$ cat config.mk
export PLATFORM = ihp-sg13g2
export DESIGN_NAME = hazard_scoreboard
export DESIGN_NICKNAME = d
export VERILOG_FILES = /design/src/rtl/hazard_scoreboard.sv
export SDC_FILE = /design/constraint.sdc
export NUM_CORES = 1
export LEC_CHECK = 0
export ABC_AREA = 1
export BUFFER_PORTS_ARGS = -buffer_cell sg13g2_buf_2
export CORE_MARGIN = 20
export CORE_UTILIZATION = 50
export DETAILED_ROUTE_END_ITERATION = 10
export GPL_ROUTABILITY_DRIVEN = 1
export GPL_TIMING_DRIVEN = 1
export PLACE_DENSITY = 0.73
export SLEW_MARGIN = 20
export SYNTH_ARGS = -nofsm -noshare
export SYNTH_HDL_FRONTEND = slang
export SYNTH_SLANG_ARGS = --single-unit
$ cat constraint.sdc
create_clock -name clk -period 2.3 [get_ports clk]
set_input_delay 0.115 -clock clk [delete_from_list [all_inputs] [get_ports clk]]
set_output_delay 0.115 -clock clk [all_outputs]
set_load 0.005 [all_outputs]
$ cat src/rtl/hazard_scoreboard.sv
`default_nettype none
// ============================================================================
// Module   : hazard_scoreboard
// Brief    : Per-register countdown scoreboard detecting RAW / load-use hazards
//            for a forwarding pipeline, with a saturating stall-cycle counter.
// Revision : 1.0 - initial release
// ============================================================================
module hazard_scoreboard #(
  parameter int REG_ADDR_W  = 4,
  parameter int LOAD_LAT    = 1,
  parameter int ALU_LAT     = 0,
  parameter int CNT_W       = 3,
  parameter int STALL_CNT_W = 16
) (
  input  logic                   clk,
  input  logic                   rst,
  input  logic                   id_valid,
  input  logic [REG_ADDR_W-1:0]  rn,
  input  logic [REG_ADDR_W-1:0]  rm,
  input  logic                   two_src,
  input  logic                   issue_wb,
  input  logic                   issue_mem_read,
  input  logic [REG_ADDR_W-1:0]  issue_dest,
  input  logic                   mem_stall,
  output logic                   hazard,
  output logic [STALL_CNT_W-1:0] stall_cycles
);

  localparam int NUM_REGS = 2**REG_ADDR_W;
  localparam logic [CNT_W-1:0] c_load_lat = CNT_W'(LOAD_LAT);
  localparam logic [CNT_W-1:0] c_alu_lat  = CNT_W'(ALU_LAT);

  logic [CNT_W-1:0]       r_cnt [NUM_REGS];
  logic [STALL_CNT_W-1:0] r_stall_cycles;

  logic                   w_rn_busy;
  logic                   w_rm_busy;
  logic                   w_hazard;
  logic                   w_issue;
  logic [CNT_W-1:0]       w_issue_lat;

  // The ID instruction's own destination is deliberately not compared:
  // only older, still-pending writers can block it.
  assign w_rn_busy   = (r_cnt[rn] != '0);
  assign w_rm_busy   = (r_cnt[rm] != '0);
  assign w_hazard    = id_valid & (w_rn_busy | (two_src & w_rm_busy));
  assign w_issue     = id_valid & issue_wb & ~w_hazard & ~mem_stall;
  assign w_issue_lat = issue_mem_read ? c_load_lat : c_alu_lat;

  // Youngest writer wins: a new issue overwrites any pending count, and a
  // zero latency clears the entry outright.
  always_ff @(posedge clk or posedge rst) begin
    if (rst) begin
      for (int i = 0; i < NUM_REGS; i++) begin
        r_cnt[i] <= '0;
      end
    end else if (!mem_stall) begin
      for (int i = 0; i < NUM_REGS; i++) begin
        if (w_issue && (issue_dest == REG_ADDR_W'(i))) begin
          r_cnt[i] <= w_issue_lat;
        end else if (r_cnt[i] != '0) begin
          r_cnt[i] <= r_cnt[i] - CNT_W'(1);
        end
      end
    end
  end

  always_ff @(posedge clk or posedge rst) begin
    if (rst) begin
      r_stall_cycles <= '0;
    end else if (!mem_stall && w_hazard && !(&r_stall_cycles)) begin
      r_stall_cycles <= r_stall_cycles + STALL_CNT_W'(1);
    end
  end

  assign hazard       = w_hazard;
  assign stall_cycles = r_stall_cycles;

endmodule
`default_nettype wire

**Word level (Yosys, flattened, before mapping)**

Index checks and enable logic that the tools add are counted.

- Flip-flop bits (word level): 64
- Input bits: 19
- Word-level logic and storage cells: 172

- Order comparisons: 2
- $add $sub $neg: 17
- Bitwise gates (word level): 10
- Mux-type cells: 39
- Reductions and logical operators: 72
- Equality and inequality tests: 15

Operators with widths:

| cell | number |
|---|---|
| two-way mux 3 bit | 36 |
| nonzero test 3 bit | 18 |
| subtractor 3 x 1 -> 3 bit, second input constant | 16 |
| == test 4 bit, second input constant | 8 |
| AND reduction 2 bit | 16 |
| nonzero test 2 bit | 16 |
| binary-select mux 3 bit (select 4 bit) | 2 |
| logical AND 1 bit | 18 |
| adder 16 x 1 -> 16 bit, second input constant | 1 |
| == test 4 x 3 -> 1 bit, second input constant | 4 |
| AND reduction 16 bit | 1 |
| greater-or-equal comparator 5 bit, second input constant | 2 |
| inverter 4 -> 5 bit | 2 |
| == test 4 x 2 -> 1 bit, second input constant | 2 |
| AND 1 bit | 5 |
| == test 4 x 1 -> 1 bit, second input constant | 1 |
| zero test 4 bit | 1 |
| zero test 1 bit | 2 |
| inverter 1 bit | 2 |
| two-way mux 1 bit | 1 |
| bitwise OR 1 bit | 1 |

**Depth between registers and ports, before layout**

Gate-level depths: netlist (run 1).

- Word-level depth: 14
- Depth in mapped cells: 17
- Mapped depth without buffers: 17

**Least setup slack after synthesis (run 1)**

No wires, ideal clock.

- Kind: reg2reg
- From: register r_stall_cycles[0] (netlist: stall_cycles[0])
- To: register r_stall_cycles[11] (netlist: stall_cycles[11])
- Path slack: 762 ps
- Cell stages (with the launch flop): 18
- Data arrival time: 1416 ps
- Library setup time: 122 ps
- Required time: 2178 ps
- Cells stage by stage: dfrbpq_1 > nand2_2 > nor2_2 > nand2_2 > nor2_2 > nand2_2 > nor2_2 > nand2_2 > nor2_2 > nand3_1 > nor2_1 > nand2_2 > nor3_2 > nand2_2 > nand2_2 > buf_8 > nor2_1 > xnor2_1

- Word-level cells in the longest chain between the ends: 3
- Elaborated cells on any way between the ends: 4
- Classes of those cells: 1 x add/sub; 3 x reduce/logical

Ends and longest elaborated chain:

| what | line | source |
|---|---|---|
| start, declared | 34 | `logic [STALL_CNT_W-1:0] r_stall_cycles;` |
| start signal, assigned | 72 | `r_stall_cycles <= r_stall_cycles + STALL_CNT_W'(1);` |
| branches (longest 3 deep; another with adder 16 x 1 -> 16 bit) | n/a |  |

Several ways; the timed one is not identified.
A chain may end at the register's enable or synchronous reset.

**Worst setup path in the final report (run 1)**

- From: register r_cnt[36] (netlist name)
- To: register r_cnt[12] (netlist name)

- Word-level cells in the longest chain between the ends: 13
- Elaborated cells on any way between the ends: 18
- Classes of those cells: 7 x mux; 6 x bitwise; 5 x reduce/logical

Ends and longest elaborated chain:

| what | line | source |
|---|---|---|
| start, declared | 33 | `logic [CNT_W-1:0] r_cnt [NUM_REGS];` |
| start signal, assigned by index | 60 | `r_cnt[i] <= w_issue_lat;` |
| start signal, assigned by index | 62 | `r_cnt[i] <= r_cnt[i] - CNT_W'(1);` |
| binary-select mux 3 bit (select 4 bit) | 45 | `assign w_rm_busy = (r_cnt[rm] != '0);` |
| two-way mux 3 bit (not written as such) (2 in a row) | 45 |  |
| nonzero test 3 bit | 45 |  |
| AND 1 bit | 46 | `assign w_hazard = id_valid & (w_rn_busy \| (two_src & w_rm_busy));` |
| bitwise OR 1 bit (*) | 46 |  |
| AND 1 bit (*) | 46 |  |
| inverter 1 bit (*) | 47 | `assign w_issue = id_valid & issue_wb & ~w_hazard & ~mem_stall;` |
| AND 1 bit (*) (2 in a row) | 47 |  |
| logical AND 1 bit (*) | 59 | `if (w_issue && (issue_dest == REG_ADDR_W'(i))) begin` |
| nonzero test 2 bit (no source line) | n/a |  |
| AND reduction 2 bit (no source line) | n/a |  |

Mark *: on every way between the ends. The rest lies on a longest branch, timed or not. The select of a mux whose other input is x is not followed.

==> results_dict.tcl, run 1 <==
set metrics [dict create \
    status "complete, but fails checks" \
    violations "max-fanout violations" \
    critPathLaunchType "register" \
    num_tap_cells 0 \
    wl_mm 13.0 \
    place_hpwl_mm 10.3 \
    holdWs_ns 0.0232 \
    final_cell_mix "181 x nand2_1, 67 x inv_1, 64 x dfrbpq_1, 56 x nand3_1, 38 x buf_2" \
    min_period_ns 1.93 \
    synthesis.area_um2 7300 \
    antenna_found_initial 0 \
    drtPass1Iterations 4 \
    final_common_cell "nand2_1" \
    slew_violations 0 \
    cap_violations 0 \
    fin_worst_skew_ns 0.0116 \
    grt_pass1_wl_mm 21.2 \
    area_delta_synth_final_pct 9.05 \
    cts.sinks 64 \
    yosysTopAreaCellShare_pct 43.0 \
    hold_viol 0 \
    die_width_um 161 \
    maxSlewHeadroom_pct 86.2 \
    grt_usage_pct 7.04 \
    post_drt_wl_per_cell_um 21.2 \
    rsz0062_at_grt "no" \
    vias_per_cell 5.91 \
    synth_cell_type_count 25 \
    hold_class "in -> reg" \
    diodes 0 \
    hold_buffers 0 \
    setup_viol 0 \
    syn_area_per_cell_um2 12.9 \
    drcViolationCount 0 \
    cp-end-kind "register" \
    yosysTopAreaCell "dfrbpq_1" \
    syn_nets 586 \
    drt_iter0_drc 194 \
    clk_path_buf_depth 2 \
    worstPathRequired_ns 2.51 \
    power_leakage_nw 422 \
    max_freq_mhz 517 \
    grt_pass1_vias 3584 \
    critPathKind "reg -> reg" \
    ys_seq_area_share_pct 43.0 \
    tritoncts "built" \
    worst_pin_slew_ns 0.345 \
    crit_arrival_ns 2.15 \
    h-tree-depth 4 \
    ys_ff_latch 64 \
    synth_cells 567 \
    route.metal4.wl_um 656 \
    setup_tns_ns 0 \
    gp_congestion 0.492 \
    metal3WireLength_mm 5.48 \
    nets 635 \
    grt_max_degree 17 \
    overflow 0 \
    cts_root_buf "buf_4" \
    synth_warnings 1 \
    die_area_um2 25900 \
    num_vias 3629 \
    ctsResizeCount 0 \
    core-area_um2 14100 \
    row_count 31 \
    postCtsSetupRepairBufs 0 \
    layout-drive-gt1-share_pct 12.4 \
    clk_pin_slew_ns 0.03 \
    drv_fanout 1 \
    cp_max_fo 8 \
    wl_metal2_mm 6.85 \
    drtAntennaViolNets 0 \
    cts_buffers 17 \
    ys.flop_type "dfrbpq_1" \
    start_util_pct 51.7 \
    io_buffers 35 \
    die_y_um 161 \
    clock_latency_ns 0.33 \
    synth.area.top_cells "dfrbpq_1 43%, nand2_1 18%, nand3_1 7.0%, inv_1 5.0%, xnor2_1 4.4%" \
    rrSetupSlack_ns 0.37 \
    fin_crit_sh_pct 84.1 \
    powerDensity_nw_per_um2 521 \
    io_pins 36 \
    ir_worst_vdd_uv 8150 \
]
-- stage by stage --
step | cell area (µm²) | power [mW] | setup slack [ns] | utilization, % | cells
final | 7960 | 4.14 | 0.366 | 56.4 | 614
after global routing | 7960 | 4.41 | 0.0831 | 56.4 | 614
after CTS | 7960 | 4.17 | 0.385 | 56.4 | 614
after detailed placement | 7570 | 3.33 | 0.400 | 53.6 | 597
after global placement | 7570 | 3.27 | 0.448 | 53.6 | 597
after floorplan | 7300 | 3.04 | 0.762 | - | 567
-- worst max-delay path: stages (launching register included) --
cell and delay (ns):
dfrbpq_1 0.21, nor3_1 0.23, nand2_1 0.09, nand3_1 0.07, nand2_1 0.06, a21oi_1 0.08, nand2_1 0.06, nand2_1 0.05
nand3_1 0.21, nor2_2 0.23, nand3_1 0.26, nand2_1 0.09, nand2_1 0.09, nand2_1 0.05, nand2_1 0.05
-- metal layers --
layer,global-route usage [%],up-vias,part of all wire (%)
Metal1,-,1944,-
Metal2,18.1,1587,53
Metal3,10.8,98,42
Metal4,0.141,0,5.1
Metal5,0,-,0
-- kinds of logic after synthesis --
group                     after synthesis  synth area share, %
xor gates and xnor gates               23                 4.57
buffers and inverters                  96                 8.35
AOI/OAI and AO/OA                      59                 7.36
and+or+nand+nor                       325                 36.8
DFF                                    64                 43.0
-- cells in the mapped netlist (2+ instances only) --
| cell | n |
|---|---|
| nor2b_1 | 5 |
| nor2_2 | 6 |
| nor3_1 | 7 |
| o21ai_1 | 23 |
| inv_1 | 67 |
| dfrbpq_1 | 64 |
| a21oi_1 | 35 |
| buf_2 | 2 |
| nand2_2 | 9 |
| nand3_1 | 56 |
| xnor2_1 | 22 |
| nand2_1 | 181 |
| nor2_1 | 23 |
| nand3b_1 | 7 |
| buf_4 | 2 |
| nand2b_1 | 11 |
| nor3_2 | 3 |
| inv_2 | 2 |
| buf_1 | 22 |
| nand4_1 | 15 |
-- report_power, final --
| part | internal, mW | switching (mW) |
|---|---|---|
| clock | 0.523 | 0.294 |
| combinational | 0.505 | 0.647 |
| sequential | 1.96 | 0.211 |
| total | 2.99 | 1.15 |
-- path summary, 6_finish.rpt --
check | from | to | cells after the start
worst max register to register | r_cnt[36] | r_cnt[12] | 14
worst min register to register | r_cnt[38] | r_cnt[38] | 2
worst min-delay path | mem_stall | r_cnt[29] | 3
min in group asynchronous | rst | r_cnt[32] | 2
max in group asynchronous | rst | stall_cycles[15] | 5
worst max-delay path | r_cnt[36] | r_cnt[12] | 14
-- state kept, by name, summed over array words and instances (netlist names) --
| register | flops |
|---|---|
| stall_cycles | 16 |
| r_cnt | 48 |
-- final cells by class --
type | count | area [µm²]
inverter | 69 | 379
timing repair buffer | 57 | 499
clock buffer | 17 | 392
multi-input combinational | 407 | 3550
fill | 796 | 6160
sequential | 64 | 3140
Power figures use the tool's default switching activity.
==> inputs of run 2 (changes only) <==
--- a/config.mk
+++ b/config.mk
@@ -12,7 +12,7 @@
 export DETAILED_ROUTE_END_ITERATION = 10
 export GPL_ROUTABILITY_DRIVEN = 1
 export GPL_TIMING_DRIVEN = 1
-export PLACE_DENSITY = 0.73
+export PLACE_DENSITY = 0.76
 export SLEW_MARGIN = 20
 export SYNTH_ARGS = -nofsm -noshare
 export SYNTH_HDL_FRONTEND = slang
==> constraint.sdc (replaced) <==
create_clock -name clk -period 1.7 [get_ports clk]
set_input_delay 0.085 -clock clk [delete_from_list [all_inputs] [get_ports clk]]
set_output_delay 0.085 -clock clk [all_outputs]
set_load 0.005 [all_outputs]
==> run 2 against run 1 <==
The run ends with max-fanout violations, negative setup slack unresolved. Cell count grew 16%. Combinational power grew 83%. Die area is the same. Clock power grew 37%. Non-clock buffer count grew 97. Sequential share of layout area shrank 4.3 points. Final area grew 14%. Global-route usage grew 0.57 points. Total power grew 49%. Register-to-register slack lost 0.43 ns. Critical path depth grew 1. Count of clock-buffer cells in the layout is the same. Critical path type unchanged. Highest routed layer is now Metal5.
==> results_dict.tcl, run 2 (same netlist as run 1, synthesis figures left out) <==
set metrics [dict create \
    nets 732 \
    drtAntennaViolNets 0 \
    largest_reg_flops 48 \
    die_y_um 161 \
    metal3WireLength_mm 5.98 \
    fin_crit_sh_pct 104 \
    crit_top_cell "nand3_1" \
    area_delta_synth_final_pct 23.9 \
    rrSetupSlack_ns -0.06 \
    post_drt_wl_per_cell_um 21.5 \
    slew_violations 0 \
    antenna_found_initial 0 \
    grt_max_degree 17 \
    cp_max_fo 8 \
    grt_pass1_wl_mm 22.8 \
    powerDensity_nw_per_um2 683 \
    num_vias 4219 \
    wl_mm 15.3 \
    setup_viol 28 \
    die_width_um 161 \
    cts_buffers 17 \
    die_area_um2 25900 \
    final_common_cell "nand2_1" \
    worstPathCellList "nand3b_1, nand2_1, nand3_1, nand3_1, nand3_1, nand3_1, nand3_1, buf_1, nor2_2, buf_8, nand3_1, buf_1, a21oi_1, nand2_1, nand2_1" \
    setup_ws_ns -0.0642 \
    cts_root_buf "buf_4" \
    final_cell_mix "140 x nand2_1, 100 x buf_1, 56 x nand3_1, 55 x inv_1, 50 x nand2_2" \
    ir_worst_vdd_uv 15900 \
    power_leakage_nw 372 \
    place_hpwl_mm 10.8 \
    worst_pin_slew_ns 0.327 \
    drt_iter0_drc 317 \
    hold_viol 0 \
    fin_cells 711 \
    placedCellCount 628 \
    overflow 0 \
    tritoncts "built" \
    hold_class "in -> reg" \
    clk_path_buf_depth 2 \
    row_count 31 \
    status "complete, but fails checks" \
    critPathLaunchType "register" \
    violations "max-fanout violations, negative setup slack" \
    grt_pass1_vias 3808 \
    num_tap_cells 0 \
    worstPathRequired_ns 1.92 \
    wl_metal2_mm 8.28 \
    diodes 0 \
    worst_hold_path.num_cells 5 \
    h-tree-depth 4 \
    critPathKind "reg -> reg" \
    top_register "r_cnt" \
    holdWs_ns 0.0661 \
    io_pins 36 \
    rsz0062_at_grt "yes" \
    start_util_pct 51.7 \
    critPathMaxStageDelay_ns 0.20 \
    route.metal4.wl_um 957 \
    fin_worst_skew_ns 0.00749 \
    nFillCells 730 \
    gp_congestion 0.490 \
    crit_arrival_ns 1.99 \
    vias_per_cell 5.93 \
    r2r-start "r_cnt[4]" \
    max_freq_mhz 567 \
    cp-end-kind "register" \
    min-delay-start "issue_mem_read" \
    layout-drive-gt1-share_pct 24.6 \
    r2r-end "r_cnt[9]" \
    core-area_um2 14100 \
    cts.sinks 64 \
    final_util_pct 64.0 \
    io_buffers 35 \
    cap_violations 0 \
    min_period_ns 1.76 \
    maxSlewHeadroom_pct 87.0 \
    clk_pin_slew_ns 0.03 \
    grt_usage_pct 7.61 \
    hold_end "r_cnt[21]" \
    clock_latency_ns 0.34 \
    slowest_stage "dfrbpq_2" \
    drv_fanout 1 \
    p_total_mw 6.18 \
    drtPass1Iterations 4 \
    drcViolationCount 0 \
    reg2regPathDepth 15 \
]
[run 2: cell types whose count changed in the layout (fill, tap and decap cells not counted), moves of 7 or more]
cell      before  now
dfrbpq_2       0   18
nand2_2        9   50
dfrbpq_1      64   46
buf_1         18  100
inv_2          2   13
inv_1         67   55
buf_2         38   45
nand2_1      181  140
[run 2: worst max-delay path: cells and delay by family, from the launching register on]
kind | cells | cell delay (ns)
buf+inv | 3 | 0.33
compound gates | 1 | 0.08
flops | 1 | 0.20
simple gates | 11 | 1.04
[run 2: timing repair]
item / in CTS / in global routing
setup endpoints to repair: 43 / 62
setup buffers: 18 / 47
pin swaps: 6 / 44
hold buffers: 1 / 0
resized for setup: 7 / 91
endpoints found under the hold margin: 1 / 0
[run 2: per-layer routing]
| metal | GRT usage, % | vias to the layer above | part of all wire [%] |
|---|---|---|---|
| Metal1 | - | 2145 | - |
| Metal4 | 0 | 8 | 6.3 |
| Metal5 | 0 | - | 0.39 |
| Metal3 | 11.4 | 200 | 39 |
| Metal2 | 20.0 | 1866 | 54 |
[run 2: worst max path at each step]
stage	startpoint	endpoint	slack [ns]	cells past startpoint
2_1_floorplan	stall_cycles[0]	stall_cycles[11]	0.16	17
3_3_place_gp	r_cnt[40]	r_cnt[12]	-0.01	14
3_5_place_dp	r_cnt[0]	r_cnt[3]	-0.07	14
4_1_cts	stall_cycles[1]	stall_cycles[4]	-0.02	17
5_1_grt	stall_cycles[1]	stall_cycles[9]	-0.15	18
6_report	r_cnt[4]	r_cnt[9]	-0.06	15
[run 2: power breakdown]
group | internal (mW) | switching (mW)
logic | 0.945 | 1.16
registers | 2.70 | 0.262
clock network | 0.708 | 0.411
total | 4.35 | 1.83
[run 2: stage by stage]
step,setup TNS (ns),worst slack (ns),instance area (µm²)
floorplan,0,0.162,7300
global placement,-0.0128,-0.0102,7790
detailed placement,-1.24,-0.0684,7790
CTS,-0.0262,-0.0202,8370
global route,-5.01,-0.150,9040
finish,-0.569,-0.0642,9040
[run 2: area by class of cell]
cell class | instances | area, µm² | share of cell area, %
multi-input cells | 407 | 3770 | 41.7
flip-flops and latches | 64 | 3170 | 35.0
repair buffers | 154 | 1300 | 14.4
inverters | 69 | 405 | 4.48
clock buffers | 17 | 392 | 4.33
==> inputs of run 3 (changes only) <==
--- a/config.mk
+++ b/config.mk
@@ -6,12 +6,13 @@
 export NUM_CORES = 1
 export LEC_CHECK = 0
 export ABC_AREA = 1
-export BUFFER_PORTS_ARGS = -buffer_cell sg13g2_buf_2
+export BUFFER_PORTS_ARGS = -buffer_cell sg13g2_buf_4
 export CORE_MARGIN = 20
 export CORE_UTILIZATION = 50
 export DETAILED_ROUTE_END_ITERATION = 10
 export GPL_ROUTABILITY_DRIVEN = 1
 export GPL_TIMING_DRIVEN = 1
+export MAX_ROUTING_LAYER = Metal4
 export PLACE_DENSITY = 0.76
 export SLEW_MARGIN = 20
 export SYNTH_ARGS = -nofsm -noshare
==> run 3 against run 2 <==
The run still ends with max-fanout violations, negative setup slack unresolved. Sequential share of layout area shrank 1.9 points. Global-route usage is 3.0 points higher. Maximum frequency fell by 3.9%. Largest cell class unchanged. Clock power about the same. Final area up 5.4%. Core utilization grew 3.5 points. Cell count grew 2.5%. Combinational power up 10%.
==> results_dict.tcl, run 3 (same netlist as run 1, synthesis figures left out) <==
set metrics [dict create \
    status "complete, but fails checks" \
    violations "max-fanout violations, negative setup slack" \
    holdWs_ns 0.0157 \
    top_register "r_cnt" \
    min_period_ns 1.84 \
    num_vias 4381 \
    setup_ws_ns -0.136 \
    pwr-share-comb_pct 36.1 \
    drv_fanout 1 \
    crit_arrival_ns 2.04 \
    hold_viol 0 \
    drcViolationCount 0 \
    fin_crit_sh_pct 108 \
    rsz0062_at_grt "yes" \
    layout-drive-gt1-share_pct 29.4 \
    post_drt_wl_per_cell_um 22.5 \
    clk_path_buf_depth 2 \
    fin_area_um2 9530 \
    cts_buffers 17 \
    dpl_worst_slack_ns -0.0367 \
    internal_power_mw 4.44 \
    worst_pin_slew_ns 0.357 \
    cp-end-kind "register" \
    row_count 31 \
    hold_class "in -> reg" \
    placedCellCount 626 \
    cts.sinks 64 \
    p_sw_share_pct 30.5 \
    fin_worst_skew_ns 0.00724 \
    final_common_cell "nand2_1" \
    multi_input_area_um2 3920 \
    grt_pass1_vias 3818 \
    power.share.clock_pct 17.7 \
    die_y_um 161 \
    placed_area_um2 7960 \
    wl_mm 16.4 \
    io_pins 36 \
    num_tap_cells 0 \
    regArea_um2 3160 \
    critPathLaunchType "register" \
    cts_root_buf "buf_4" \
    vias_per_cell 6.01 \
    place_hpwl_mm 10.8 \
    die_area_um2 25900 \
    nets 750 \
    core-area_um2 14100 \
    worstPathRequired_ns 1.90 \
    clock_latency_ns 0.34 \
    grt_pass1_wl_mm 23.1 \
    max_freq_mhz 545 \
    antenna_found_initial 0 \
    powerDensity_nw_per_um2 670 \
    critPathKind "reg -> reg" \
    h-tree-depth 4 \
    fin_cells 729 \
    start_util_pct 51.7 \
    nFillCells 706 \
    clk_pin_slew_ns 0.04 \
    drtAntennaViolNets 0 \
    grt_usage_pct 10.6 \
    gp_congestion 0.618 \
    ir_worst_vdd_uv 18500 \
    cap_violations 0 \
    setup_viol 37 \
    io_buffers 35 \
    seqPwrFrac_pct 46.2 \
    largest_reg_flops 48 \
    maxSlewHeadroom_pct 85.8 \
    p_switching_mw 1.95 \
    slew_violations 0 \
    overflow 0 \
    grt_max_degree 17 \
    die_width_um 161 \
    power_leakage_nw 350 \
    drt_iter0_drc 259 \
    final_cell_mix "112 x nand2_1, 110 x buf_1, 78 x nand2_2, 57 x inv_1, 56 x nand3_1" \
    diodes 0 \
    drtPass1Iterations 5 \
    cp_max_fo 3 \
    tritoncts "built" \
    area_delta_synth_final_pct 30.6 \
]
## run 3: cell type report
type                       count  area share [%]
multi-input combinational    407            41.1
sequential                    64            33.2
timing repair buffer         172            17.4
inverter                      69            4.21
clock buffer                  17            4.11
## run 3: path summary, 6_finish.rpt
| kind | slack, ns | start | end | cells past startpoint |
|---|---|---|---|---|
| worst max-delay path | -0.14 | stall_cycles[1] | stall_cycles[10] | 20 |
| worst min-delay path | 0.02 | issue_mem_read | r_cnt[24] | 5 |
| min in group asynchronous | 0.09 | rst | r_cnt[4] | 2 |
| worst min register to register | 0.26 | r_cnt[2] | r_cnt[2] | 2 |
| max in group asynchronous | 1.14 | rst | r_cnt[23] | 4 |
| worst max register to register | -0.14 | stall_cycles[1] | stall_cycles[10] | 20 |
## run 3: stage by stage
step                      utilization (%)  setup TNS (ns)  power, mW
after global placement               56.4               0       4.52
final                                67.5           -1.85       6.39
after floorplan                         -               0       4.12
after global routing                 67.5           -8.62       6.75
after CTS                            60.2               0       5.80
after detailed placement             56.4          -0.113       4.63
## run 3: power groups by stage
stage | registers [mW] | logic, mW | clock network [mW]
finish | 2.95 | 2.31 | 1.13
CTS | 2.90 | 1.75 | 1.15
floorplan | 2.90 | 1.22 | 0
global placement | 2.88 | 1.63 | 0
detailed placement | 2.91 | 1.72 | 0
global route | 2.99 | 2.55 | 1.21
## run 3: critical path, cell delays in order (launching register included)
cell and delay (ns):
dfrbpq_2 0.19, nand2_2 0.06, nor2_2 0.08, nand2_2 0.07
nor2_2 0.08, nand2_2 0.07, nor2_2 0.09, nand2_2 0.08
nor2_2 0.10, buf_1 0.10, buf_1 0.08, buf_1 0.07
buf_1 0.08, buf_1 0.07, buf_1 0.07, buf_1 0.06
buf_1 0.06, buf_1 0.07, nand2_1 0.06, xnor2_1 0.10
o21ai_1 0.08
## run 3: metal layers
metal	vias up	wire length, µm	GRT usage [%]
Metal1	2185	-	-
Metal2	1981	8970	20.3
Metal3	215	6330	11.2
Metal4	0	1070	0.0176
Metal5	-	0	-
## run 3: timing repair
item	in CTS	in global routing
cloned	0	0
endpoints found under the setup margin	19	63
endpoints found under the hold margin	4	0
hold buffers	1	0
setup buffers	12	76
resized for setup	6	127
pin swaps	7	57
